<file path="config.mk">
export PLATFORM = ihp-sg13g2
export DESIGN_NAME = alu_exec_stage
export DESIGN_NICKNAME = d
export VERILOG_FILES = /design/src/rtl/alu_pkg.sv /design/src/rtl/alu.sv /design/src/rtl/alu_req_fifo.sv /design/src/rtl/alu_exec_stage.sv
export SDC_FILE = /design/constraint.sdc
export NUM_CORES = 1
export LEC_CHECK = 0
export ABC_AREA = 0
export BUFFER_PORTS_ARGS = -buffer_cell sg13g2_buf_2
export CORE_MARGIN = 20
export CORE_UTILIZATION = 60
export CTS_CLUSTER_SIZE = 4
export DETAILED_ROUTE_END_ITERATION = 6
export PLACE_DENSITY = 0.91
export SLEW_MARGIN = 10
export SYNTH_ARGS = -nofsm -noshare
export SYNTH_HDL_FRONTEND = slang
export SYNTH_SLANG_ARGS = --single-unit
</file>
<file path="constraint.sdc">
create_clock -name clk -period 3.8 [get_ports clk]
set_input_delay 0.19 -clock clk [delete_from_list [all_inputs] [get_ports clk]]
set_output_delay 0.19 -clock clk [all_outputs]
set_load 0.005 [all_outputs]
</file>
<file path="src/rtl/alu_pkg.sv">
// alu_pkg: shared definitions for the ALU execute stage.
//   - ALU command encodings driven on the 3-bit cmd inputs
//   - default request tag width and the request record {cmd, a, b, tag}
package alu_pkg;

    localparam logic [2:0] ALU_ADD  = 3'd0;
    localparam logic [2:0] ALU_SUB  = 3'd1;
    localparam logic [2:0] ALU_XOR  = 3'd2;
    localparam logic [2:0] ALU_SLT  = 3'd3;
    localparam logic [2:0] ALU_AND  = 3'd4;
    localparam logic [2:0] ALU_NAND = 3'd5;
    localparam logic [2:0] ALU_NOR  = 3'd6;
    localparam logic [2:0] ALU_OR   = 3'd7;

    localparam int ALU_TAG_W = 4;

    // Request record at the default tag width. The stage declares the same
    // layout locally so that its own TAG_W parameter can resize the tag.
    typedef struct packed {
        logic [2:0]           cmd;
        logic [31:0]          a;
        logic [31:0]          b;
        logic [ALU_TAG_W-1:0] tag;
    } alu_req_t;

endpackage

</file>
<file path="src/rtl/alu.sv">
// alu: 32-bit combinational ALU.
//   a, b      : operands
//   cmd       : operation (alu_pkg command constants)
//   result    : operation result
//   carryout  : carry out of ADD / no-borrow of SUB, 0 for other commands
//   zero      : result == 0
//   overflow  : signed overflow of ADD/SUB, 0 for other commands
module alu
    import alu_pkg::*;
(
    input  logic [31:0] a,
    input  logic [31:0] b,
    input  logic [2:0]  cmd,
    output logic [31:0] result,
    output logic        carryout,
    output logic        zero,
    output logic        overflow
);

    logic        is_sub;
    logic        is_arith;
    logic [31:0] b_eff;
    logic [32:0] sum;
    logic        arith_ovf;
    logic        slt;

    // SUB is computed as a + ~b + 1, so carry out means "no borrow".
    assign is_sub   = (cmd == ALU_SUB);
    assign is_arith = (cmd == ALU_ADD) || is_sub;
    assign b_eff    = is_sub ? ~b : b;
    assign sum      = {1'b0, a} + {1'b0, b_eff} + {32'd0, is_sub};

    // Overflow: both effective operands share a sign the sum does not.
    assign arith_ovf = (a[31] == b_eff[31]) && (sum[31] != a[31]);
    assign slt       = ($signed(a) < $signed(b));

    always_comb begin
        result = 32'd0;
        case (cmd)
            ALU_ADD:  result = sum[31:0];
            ALU_SUB:  result = sum[31:0];
            ALU_XOR:  result = a ^ b;
            ALU_SLT:  result = {31'd0, slt};
            ALU_AND:  result = a & b;
            ALU_NAND: result = ~(a & b);
            ALU_NOR:  result = ~(a | b);
            ALU_OR:   result = a | b;
            default:  result = 32'd0;
        endcase
    end

    assign carryout = is_arith && sum[32];
    assign overflow = is_arith && arith_ovf;
    assign zero     = (result == 32'd0);

endmodule

</file>
<file path="src/rtl/alu_req_fifo.sv">
// alu_req_fifo: in-order request buffer with separate occupancy counter.
//   clk, reset_n : clock, synchronous active-low reset
//   flush        : synchronous discard of all entries
//   push, wdata  : write one entry (caller guarantees not full)
//   pop          : remove the head entry (caller guarantees not empty)
//   head         : current head entry (stale when level == 0)
//   level        : number of entries held, 0..DEPTH
module alu_req_fifo #(
    parameter int DEPTH = 4,
    parameter int W     = 8
) (
    input  logic                       clk,
    input  logic                       reset_n,
    input  logic                       flush,
    input  logic                       push,
    input  logic [W-1:0]               wdata,
    input  logic                       pop,
    output logic [W-1:0]               head,
    output logic [$clog2(DEPTH):0]     level
);

    localparam int PTR_W = $clog2(DEPTH);

    logic [W-1:0]     mem [DEPTH];
    logic [PTR_W-1:0] wr_ptr;
    logic [PTR_W-1:0] rd_ptr;

    // Pointers are exactly log2(DEPTH) bits, so +1 wraps modulo DEPTH.
    always_ff @(posedge clk) begin
        if (!reset_n || flush) begin
            wr_ptr <= '0;
            rd_ptr <= '0;
            level  <= '0;
        end else begin
            if (push) wr_ptr <= wr_ptr + 1'b1;
            if (pop)  rd_ptr <= rd_ptr + 1'b1;
            case ({push, pop})
                2'b10:   level <= level + 1'b1;
                2'b01:   level <= level - 1'b1;
                default: level <= level;
            endcase
        end
    end

    // Storage carries no reset: entries are only read while level != 0.
    always_ff @(posedge clk) begin
        if (reset_n && !flush && push) begin
            mem[wr_ptr] <= wdata;
        end
    end

    assign head = mem[rd_ptr];

endmodule

</file>
<file path="src/rtl/alu_exec_stage.sv">
// alu_exec_stage: registered execute stage around the 32-bit alu.
//   clk, reset_n         : clock, synchronous active-low reset (beats flush)
//   flush                : discard queued requests and the pending result
//   in_valid/in_ready    : request handshake; in_cmd, in_a, in_b, in_tag payload
//   out_valid/out_ready  : result handshake; out_result, out_carry, out_zero,
//                          out_overflow, out_tag are direct register outputs
//   level                : request FIFO occupancy
//   sticky_ovf/sticky_clr: sticky overflow status and its clear
//
// Handshakes: a transfer happens on a rising edge where valid && ready are
// both high. Valid may not depend on ready; in_ready depends only on
// registered occupancy, reset_n and flush, never on a same-cycle pop.
module alu_exec_stage
    import alu_pkg::*;
#(
    parameter int DEPTH = 4,
    parameter int TAG_W = ALU_TAG_W
) (
    input  logic                   clk,
    input  logic                   reset_n,
    input  logic                   flush,
    input  logic                   in_valid,
    output logic                   in_ready,
    input  logic [2:0]             in_cmd,
    input  logic [31:0]            in_a,
    input  logic [31:0]            in_b,
    input  logic [TAG_W-1:0]       in_tag,
    output logic                   out_valid,
    input  logic                   out_ready,
    output logic [31:0]            out_result,
    output logic                   out_carry,
    output logic                   out_zero,
    output logic                   out_overflow,
    output logic [TAG_W-1:0]       out_tag,
    output logic [$clog2(DEPTH):0] level,
    output logic                   sticky_ovf,
    input  logic                   sticky_clr
);

    localparam int LVL_W = $clog2(DEPTH) + 1;

    typedef struct packed {
        logic [2:0]       cmd;
        logic [31:0]      a;
        logic [31:0]      b;
        logic [TAG_W-1:0] tag;
    } stage_req_t;

    stage_req_t  wr_req;
    stage_req_t  head_req;
    logic        do_push;
    logic        do_load;
    logic [31:0] alu_result;
    logic        alu_carry;
    logic        alu_zero;
    logic        alu_ovf;

    assign in_ready = reset_n && !flush && (level < LVL_W'(DEPTH));
    assign do_push  = in_valid && in_ready;

    // Load whenever a request is waiting and the output register is free or
    // being drained this cycle. Flush blocks the load.
    assign do_load  = (level != '0) && (!out_valid || out_ready) && !flush;

    assign wr_req = '{cmd: in_cmd, a: in_a, b: in_b, tag: in_tag};

    alu_req_fifo #(
        .DEPTH (DEPTH),
        .W     ($bits(stage_req_t))
    ) u_fifo (
        .clk     (clk),
        .reset_n (reset_n),
        .flush   (flush),
        .push    (do_push),
        .wdata   (wr_req),
        .pop     (do_load),
        .head    (head_req),
        .level   (level)
    );

    alu u_alu (
        .a        (head_req.a),
        .b        (head_req.b),
        .cmd      (head_req.cmd),
        .result   (alu_result),
        .carryout (alu_carry),
        .zero     (alu_zero),
        .overflow (alu_ovf)
    );

    // Output register. Flush only drops valid; data keeps stale contents.
    always_ff @(posedge clk) begin
        if (!reset_n) begin
            out_valid    <= 1'b0;
            out_result   <= 32'd0;
            out_carry    <= 1'b0;
            out_zero     <= 1'b0;
            out_overflow <= 1'b0;
            out_tag      <= '0;
        end else if (flush) begin
            out_valid    <= 1'b0;
        end else if (do_load) begin
            out_valid    <= 1'b1;
            out_result   <= alu_result;
            out_carry    <= alu_carry;
            out_zero     <= alu_zero;
            out_overflow <= alu_ovf;
            out_tag      <= head_req.tag;
        end else if (out_valid && out_ready) begin
            out_valid    <= 1'b0;
        end
    end

    // Sticky overflow: a setting load beats a same-cycle clear.
    always_ff @(posedge clk) begin
        if (!reset_n) begin
            sticky_ovf <= 1'b0;
        end else if (do_load && alu_ovf) begin
            sticky_ovf <= 1'b1;
        end else if (sticky_clr) begin
            sticky_ovf <= 1'b0;
        end
    end

endmodule

</file>
==> impl_metrics.toml, run 1 <==
[global_route]
grt_pass1_vias = 22258
gr-total-overflow = 0
grt_max_degree = 17
antenna_found_initial = 1
track_usage = 0.177
grt_pass1_wl_um = 180000

[critical_path]
path_max_fanout = 8
crit_chain = "buf_8 -> buf_16 -> buf_16 -> mux4_1 -> buf_4 -> nand3_1 -> a221oi_1 -> nor3_2 -> or4_1 -> and3_1 -> a221oi_1 -> buf_1 -> nor2_2 -> a221oi_1 -> a21oi_1 -> o21ai_1 -> nand4_1 -> nor4_2 -> and4_1 -> nand4_1 -> o21ai_1"
timing.critical_path.mode_cell = "a221oi_1"
slowest_delay_ps = 360
required_ps = 4110
critPathSlowestCell = "a221oi_1"
cp_num_buf_inv = 5
start_kind = "flip-flop"
crit_type = "flip-flop to flip-flop"
crit_arrival_ps = 4390
crit_family = "simple AND/OR/NAND/NOR gates"
worst_setup_path_end_kind = "flip-flop"

[pwr]
combPwrFrac = 0.262
p_int_mw = 10.8
p_sw_frac = 0.290
powerDensity_nw_per_um2 = 298
p_switching_mw = 4.39
ir_worst_vdd_uv = 8580
sequentialPowerShare = 0.344
static-leakage-power_nw = 1430
pwr-share-clk = 0.394
total_power_mw = 15.1

[sta]
skew_ps = 26.4
finalHoldViolations = 0
slew_headroom = 0.577
period_share = 1.07
slew_viol_final = 0
tightest_slew_ps = 1060
rsz0062_at_grt = "true"
max_freq_mhz = 245
finalSetupViolCount = 8
period_needed_ps = 4080
fin_ws_ps = -285
drv_fanout = 1

[drt]
ant_nets = 0
first_pass_iters = 7
vias = 25407
route.detailed.drc = 48
routed_wl_um = 137000
wire_per_inst_um = 43.9
viasPerCell = 8.16
drt_iter0_drc = 3945

[min_path]
hp-class = "input pin to flip-flop"
hold_start = "in_valid"

[finish]
area_growth_pct = 26.0
multi_input_area_um2 = 20900
final_layout_size_suffix_gt1_frac = 0.114
fillers = 2143
final_cell_area_um2 = 50800
final_nets = 3180
regArea_um2 = 16400
n_antenna_cell = 0

[place]
placed_cell_area_um2 = 43300
dp_hpwl_um = 75000
io_buffers = 121
place_congestion = 0.597

[flow_run]
drv_cap = 0

[synthesis]
synth_area_leaders = "dfrbpq_1, mux2_1, mux4_1"
synth_commonest_cells = "dfrbpq_1, mux2_1, nor2_1, o21ai_1, nand2_1"
post-synth-top-count-cell = "dfrbpq_1"
synth_cells = 2353
ys.warnings.count = 1
ys_ff_latch = 334
synth.distinct_cells = 39
synthesis.area_um2 = 40300
ys.flop_type = "dfrbpq_1"
synth.top_cell.area_share = 0.406
ys_seq_area_frac = 0.406
postSynthAreaPerCell_um2 = 17.1
synth_area_leader_cell = "dfrbpq_1"

[clock_network]
ctsLongestPathBuffers = 3
cts_max_level = 4
cts_tree = "built"
clkSinkCount = 334
cts.reportedPaths.clkPinSlew_ps = 30
cts_inserted_buffers = 101
clk_latency_ps = 450
cts_root_buf = "buf_8"

[status]
status = "complete, but fails checks"
violations = "design-rule violations, max-fanout violations, negative setup slack"

[die]
num_rows = 67
die_h_um = 299
taps = 0
dieArea_um2 = 89500
core_area_um2 = 65500
io_pins = 122
die_w_um = 299
start_util = 0.615
-- repair_timing --
item / 4_1_cts / 5_1_grt
hold buffers: 74 / 0
gates resized for setup: 8 / 72
pin swaps: 4 / 45
hold endpoints to repair: 251 / 0
setup endpoints to repair: 4 / 13
setup buffers: 8 / 86
-- final timing paths --
path / endpoint / slack (ps) / cells after the start
max: out_zero$_SDFFE_PN0P_ / -280 / 21
min: u_fifo.level[0]$_SDFFE_PP0P_ / 50 / 4
max reg2reg: out_zero$_SDFFE_PN0P_ / -280 / 21
min reg2reg: out_result[30]$_SDFFE_PN0P_ / 290 / 2
-- cell usage in the layout, fill, tap and decap left out, drive strengths merged, types with 66 or more instances in the layout --
| master | count |
|---|---|
| mux4 | 73 |
| mux2 | 299 |
| nor3 | 71 |
| o21ai | 188 |
| dlygate4sd3 | 74 |
| a21oi | 137 |
| dfrbpq | 334 |
| inv | 66 |
| tiehi | 334 |
| nand3 | 83 |
| nor2 | 193 |
| nand2 | 153 |
| buf | 627 |
-- metrics by stage --
| stage | setup TNS (ps) | cells | setup slack (ps) | hold WS [ps] | util |
|---|---|---|---|---|---|
| after floorplan | 0 | 2686 | 686 | 274 | - |
| after global placement | 0 | 2832 | 0.870 | 286 | 0.661 |
| after detailed placement | -16.7 | 2832 | -16.7 | 292 | 0.661 |
| after CTS | 0 | 3028 | 13.3 | 36.4 | 0.760 |
| after global routing | -697 | 3114 | -209 | 45.7 | 0.775 |
| final | -863 | 3114 | -285 | 49.5 | 0.775 |
-- sequential cells by signal (all words and copies together), names as in the netlist, named ones only --
name and flops:
u_fifo.mem 284, out_result 32, out_tag 4, u_fifo.level 3, u_fifo.rd_ptr 2, u_fifo.wr_ptr 2, out_carry 1, out_overflow 1
out_valid 1, out_zero 1, sticky_ovf 1
-- cell families after synthesis --
family	share of synthesized area
flip-flops	0.406
buffers and inverters	0.0786
multiplexers	0.204
other	0.000180
AND/OR/NAND/NOR	0.167
AO/OA/AOI/OAI	0.120
XOR/XNOR	0.0245
-- power by group through the flow --
stage	combinational, mW	clock (mW)	sequential, mW
finish	3.97	5.97	5.21
global route	4.07	6.09	5.22
CTS	3.29	5.84	5.19
detailed placement	3.09	0	5.20
global placement	2.96	0	5.18
floorplan	2.44	0	5.16
-- cell type report --
class | count | area share
flip-flops and latches | 334 | 0.322
repair buffers | 588 | 0.110
clock inverters | 1 | 0.000143
inverters | 65 | 0.00696
multi-input cells | 1679 | 0.412
clock buffers | 113 | 0.100
tie cells | 334 | 0.0477
-- worst reg2reg max path, delay by kind of cell (launching register included) --
kind	cells	stage delay (ps)
compound gates	6	1300
flops	1	210
simple gates	9	1450
buf+inv	5	690
mux	1	300
-- per-layer routing --
metal | wire, µm | track usage
Metal4 | 27900 | 0.0600
Metal2 | 55000 | 0.422
Metal5 | 3870 | 0.00371
Metal3 | 49900 | 0.246
Power figures use the tool's default switching activity.
==> run 2: changes to the inputs <==
Settings changed: SYNTH_HIERARCHICAL set to 1.
==> impl_metrics.toml, run 2 <==
[global_route]
grt_pass1_wl_um = 172000
grt_pass1_vias = 22584
grt_max_degree = 17
track_usage = 0.156
antenna_found_initial = 0
gr-total-overflow = 0

[sta]
rsz0062_at_grt = "true"
skew_ps = 26.4
period_needed_ps = 4160
slew_headroom = 0.687
tightest_slew_ps = 784
setup_tns_ps = -1780
slew_viol_final = 0
max_freq_mhz = 240
fin_ws_ps = -363
finalSetupViolCount = 8
drv_fanout = 1
period_share = 1.10
finalHoldViolations = 0

[pwr]
p_switching_mw = 5.12
total_power_mw = 16.7
sequentialPowerShare = 0.311
static-leakage-power_nw = 1580
powerDensity_nw_per_um2 = 308
p_sw_frac = 0.307
ir_worst_vdd_uv = 7010
p_int_mw = 11.6
combPwrFrac = 0.334
pwr-share-clk = 0.355

[clock_network]
cts_tree = "built"
ctsLongestPathBuffers = 3
cts.reportedPaths.clkPinSlew_ps = 20
cts_root_buf = "buf_8"
cts_inserted_buffers = 101
clk_latency_ps = 440
clkSinkCount = 334
cts_max_level = 4

[drt]
wire_per_inst_um = 36.8
ant_nets = 0
route.detailed.drc = 0
drt_iter0_drc = 3037
viasPerCell = 7.45
vias = 25063
routed_wl_um = 124000
first_pass_iters = 5

[flow_run]
drv_cap = 0

[place]
io_buffers = 121
dp_hpwl_um = 76400
place_congestion = 0.549
dp_cells = 3078

[critical_path]
path_max_fanout = 5
required_ps = 4100
r2r_end = "out_zero$_SDFFE_PN0P_"
crit_path_end = "out_zero$_SDFFE_PN0P_"
crit_type = "flip-flop to flip-flop"
crit_arrival_ps = 4460
start_kind = "flip-flop"
r2r_slack_ps = -360
ff2ff_path_depth = 27
worst_setup_path_end_kind = "flip-flop"

[die]
num_rows = 70
die_w_um = 308
core_area_um2 = 70700
taps = 0
dieArea_um2 = 94800
io_pins = 122
die_h_um = 308
start_util = 0.609

[synthesis]
synth_area_leader_cell = "dfrbpq_1"
synth.top_cell.area_share = 0.380
ys_seq_area_frac = 0.380
ys.warnings.count = 5
synthesis.area_um2 = 43100
synth_cells = 2456
ys.flop_type = "dfrbpq_1"
ys_ff_latch = 334
synth_area_leaders = "dfrbpq_1, mux2_1, mux4_1"
synth.distinct_cells = 41
synth_commonest_cells = "mux2_1, dfrbpq_1, nor2_1, o21ai_1, buf_1"
postSynthAreaPerCell_um2 = 17.5
post-synth-top-count-cell = "mux2_1"

[min_path]
hp-class = "input pin to flip-flop"

[finish]
area_growth_pct = 25.6
final_nets = 3429
final_layout_size_suffix_gt1_frac = 0.120
largest_register_ffs = 284
top_register = "u_fifo/mem"
fin_cells = 3363
final_common_cell = "buf_1"
n_antenna_cell = 0
mostFrequentLayoutCells = "buf_1, mux2_1, tiehi"
reg_top3 = "u_fifo/mem: 284 flops, out_result: 32 flops, out_tag: 4 flops"

[status]
violations = "max-fanout violations, negative setup slack"
status = "complete, but fails checks"
run 2: power by group through the flow:
| stage | clock network (mW) | logic [mW] | registers, mW |
|---|---|---|---|
| 2_1_floorplan | 0 | 3.46 | 5.16 |
| 3_3_place_gp | 0 | 4.37 | 5.18 |
| 3_5_place_dp | 0 | 4.57 | 5.19 |
| 4_1_cts | 5.86 | 4.86 | 5.17 |
| 5_1_grt | 6.05 | 5.85 | 5.19 |
| 6_report | 5.92 | 5.57 | 5.18 |
run 2: kinds of logic after synthesis:
kind of cell / share of synthesized area
mux: 0.210
compound gates: 0.111
xor+xnor: 0.0401
buf+inv: 0.0940
simple gates: 0.164
other cells: 0.000337
flops: 0.380
run 2: worst min path at each step:
stage                                 startpoint                            end  slack, ps  cells after the start
after floorplan           out_valid$_SDFFE_PP0P_         out_valid$_SDFFE_PP0P_        290                      2
after detailed placement  out_valid$_SDFFE_PP0P_         out_valid$_SDFFE_PP0P_        300                      2
final                                      flush  u_fifo/wr_ptr[1]$_SDFFE_PP0P_         60                      3
after global placement    out_valid$_SDFFE_PP0P_         out_valid$_SDFFE_PP0P_        300                      2
after global routing                       flush  u_fifo/wr_ptr[1]$_SDFFE_PP0P_         20                      3
after CTS                                  flush  u_fifo/wr_ptr[1]$_SDFFE_PP0P_         10                      3
run 2: final cells by class:
cell class | instances | area (µm²)
Multi-Input combinational cell | 1779 | 22800
Clock buffer | 113 | 5100
Sequential cell | 334 | 16400
Timing Repair Buffer | 737 | 7020
Tie cell | 334 | 2420
Clock inverter | 1 | 7.26
Inverter | 65 | 359
Fill cell | 2397 | 16700
run 2: layer usage:
layer   GRT usage  part of all wire  wire length, µm  vias to the layer above
Metal5   0.000327            0.0099             1220                        -
Metal4     0.0503              0.19            23900                      205
Metal2      0.405              0.45            55900                    11388
Metal1          -                 -                -                    10545
Metal3      0.197              0.35            42700                     2925
run 2: stage by stage:
step                instance area [µm²]  worst slack, ps  hold WS [ps]   util
floorplan                         45500              115           293      -
global route                      54100             -478          18.7  0.764
global placement                  46500            -67.3           299  0.657
finish                            54100             -363          57.6  0.764
CTS                               53200            -1.19          13.8  0.753
detailed placement                46500             -171           303  0.657
run 2: worst max-delay path, stage by stage, from the launching register on:
cell and delay [ps]:
dfrbpq_2 210, buf_16 100, buf_16 80, mux4_1 310, buf_1 130, nand2_1 120
o21ai_1 110, a21oi_1 110, a221oi_1 220, buf_1 130, o21ai_1 130, buf_2 140
buf_1 110, nand4_1 80, nand3_1 120, nand2_1 80, nand4_1 200, buf_1 120
nor4_2 140, nand4_1 200, nor4_2 190, nand4_1 150, or4_1 230, nor4_2 100
nand4_1 170, nor4_2 140, and2_1 120, mux2_1 90
run 2: what timing repair did:
action | 4_1_cts | 5_1_grt
gates cloned | 0 | 0
endpoints found under the setup margin | 6 | 9
hold endpoints to repair | 272 | 0
setup buffers | 43 | 58
pin swaps | 11 | 69
gates resized for setup | 13 | 61
hold buffers | 74 | 0
==> run 3: changes to the inputs <==
Settings changed: BUFFER_PORTS_ARGS -buffer_cell sg13g2_buf_2 to unset, DONT_BUFFER_PORTS set to 1, PLACE_DENSITY 0.91 to 0.89.
Clock period 3.8 ns to 5.3 ns, I/O delays scaled along.
==> impl_metrics.toml, run 3 (synthesis results as in run 2) <==
[drt]
viasPerCell = 7.13
routed_wl_um = 99200
wl_metal3_um = 37300
wire_per_inst_um = 33.5
drt_iter0_drc = 2271
ant_nets = 0
first_pass_iters = 5
vias = 21153
route.detailed.drc = 0
wl_metal4_um = 12000
metal2Wirelength_um = 49400

[finish]
final_nets = 3031
regArea_um2 = 16400
final_common_cell = "mux2_1"
multi_input_area_um2 = 22600
mostFrequentLayoutCells = "mux2_1, dfrbpq_1, tiehi"
largest_register_ffs = 284
n_antenna_cell = 0
reg_top3 = "u_fifo/mem: 284 flops, out_result: 32 flops, out_tag: 4 flops"
fillers = 2885
area_growth_pct = 16.3
final_layout_size_suffix_gt1_frac = 0.0536
top_register = "u_fifo/mem"

[sta]
rsz0062_at_grt = "false"
tightest_slew_ps = 831
finalSetupViolCount = 0
slew_headroom = 0.669
period_needed_ps = 4960
slew_viol_final = 0
period_share = 0.935
max_freq_mhz = 202
fin_hold_ws_ps = 41.7
setup_tns_ps = 0
skew_ps = 17.2
finalHoldViolations = 0
drv_fanout = 1

[clock_network]
cts_inserted_buffers = 101
clkSinkCount = 334
cts_root_buf = "buf_8"
postCtsResizedCells = 0
ctsLongestPathBuffers = 3
cts_tree = "built"
clk_latency_ps = 430
cts.reportedPaths.clkPinSlew_ps = 20
cts_max_level = 4

[global_route]
gr-total-overflow = 0
grt_max_degree = 82
grt_pass1_wl_um = 150000
grt_pass1_vias = 20067
antenna_found_initial = 0
track_usage = 0.135

[die]
num_rows = 70
io_pins = 122
die_w_um = 308
core_area_um2 = 70700
dieArea_um2 = 94800
start_util = 0.609
taps = 0
die_h_um = 308

[critical_path]
crit_arrival_ps = 5250
r2r_end = "out_zero$_SDFFE_PN0P_"
worst_setup_path_end_kind = "flip-flop"
r2r_slack_ps = 340
ff2ff_path_depth = 23
path_max_fanout = 8
crit_type = "flip-flop to flip-flop"
start_kind = "flip-flop"
required_ps = 5600

[min_path]
hold_start = "reset_n"
whs_path_depth = 2
min_to = "sticky_ovf$_SDFFE_PN0P_"
hp-class = "input pin to flip-flop"

[place]
dp_hpwl_um = 72700
io_buffers = 0
place_congestion = 0.516

[pwr]
ir_worst_vdd_uv = 9570
static-leakage-power_nw = 1710
powerDensity_nw_per_um2 = 221

[status]
status = "complete, but fails checks"
violations = "max-fanout violations"

[flow_run]
drv_cap = 0
==> run 3: cell count changes in the layout (fill, tap and decap cells not counted), sizes merged <==
cell         change
buf            -400
dlygate4sd3      +2
==> run 3: routing by layer <==
layer | vias to the layer above | share of wire | track usage
Metal5 | - | 0.0044 | 0.000400
Metal4 | 48 | 0.12 | 0.0225
Metal3 | 1672 | 0.38 | 0.180
Metal2 | 9685 | 0.50 | 0.358
Metal1 | 9748 | - | -
==> run 3: per-stage QoR <==
stage / utilization / setup slack, ps / instances / power [mW] / area (µm²)
detailed placement: 0.618 / 502 / 2775 / 6.72 / 43700
global placement: 0.618 / 682 / 2775 / 6.58 / 43700
finish: 0.707 / 344 / 2965 / 11.1 / 50000
global route: 0.707 / 63.7 / 2965 / 11.5 / 50000
CTS: 0.707 / 458 / 2964 / 11.0 / 50000
floorplan: - / 1620 / 2788 / 6.18 / 45500
==> run 3: timing repair <==
action	CTS	global route
hold buffers	75	1
hold endpoints to repair	287	2
setup buffers	0	0
==> run 3: worst max path at each step <==
stage,startpoint,to,slack [ps],cells past startpoint
6_report,flip-flop,out_zero$_SDFFE_PN0P_,340,23
5_1_grt,flip-flop,out_zero$_SDFFE_PN0P_,60,23
4_1_cts,flip-flop,out_zero$_SDFFE_PN0P_,460,23
3_5_place_dp,flip-flop,out_zero$_SDFFE_PN0P_,500,23
3_3_place_gp,flip-flop,out_zero$_SDFFE_PN0P_,680,23
2_1_floorplan,flip-flop,out_zero$_SDFFE_PN0P_,1620,30
==> run 3: worst max-delay path, cell delays in order, from the launching register on <==
cell and delay [ps]:
dfrbpq_1 390, buf_4 280, buf_2 230, buf_2 260, mux4_1 320, buf_1 170
xnor2_1 170, xnor2_1 120, a21o_1 120, o21ai_1 290, a221oi_1 240, a21o_1 230
a21oi_2 150, nor4_1 80, nor4_1 560, nor4_1 160, a221oi_1 140, a21o_1 150
o21ai_1 100, nor4_2 170, nand4_1 190, nor4_2 110, and2_1 110, mux2_1 90
==> run 3: area by class of cell <==
class	count	share of cell area
clock inverter	1	0.000145
multi-input combinational	1779	0.452
sequential	334	0.327
tie	334	0.0484
clock buffer	113	0.102
inverter	65	0.00718
timing repair buffer	339	0.0633
==> run 3: report_power, final <==
part	total, mW	internal, mW	switching, mW
clock	4.17	3.07	1.10
combinational	3.20	1.21	2.00
sequential	3.71	3.64	0.0665
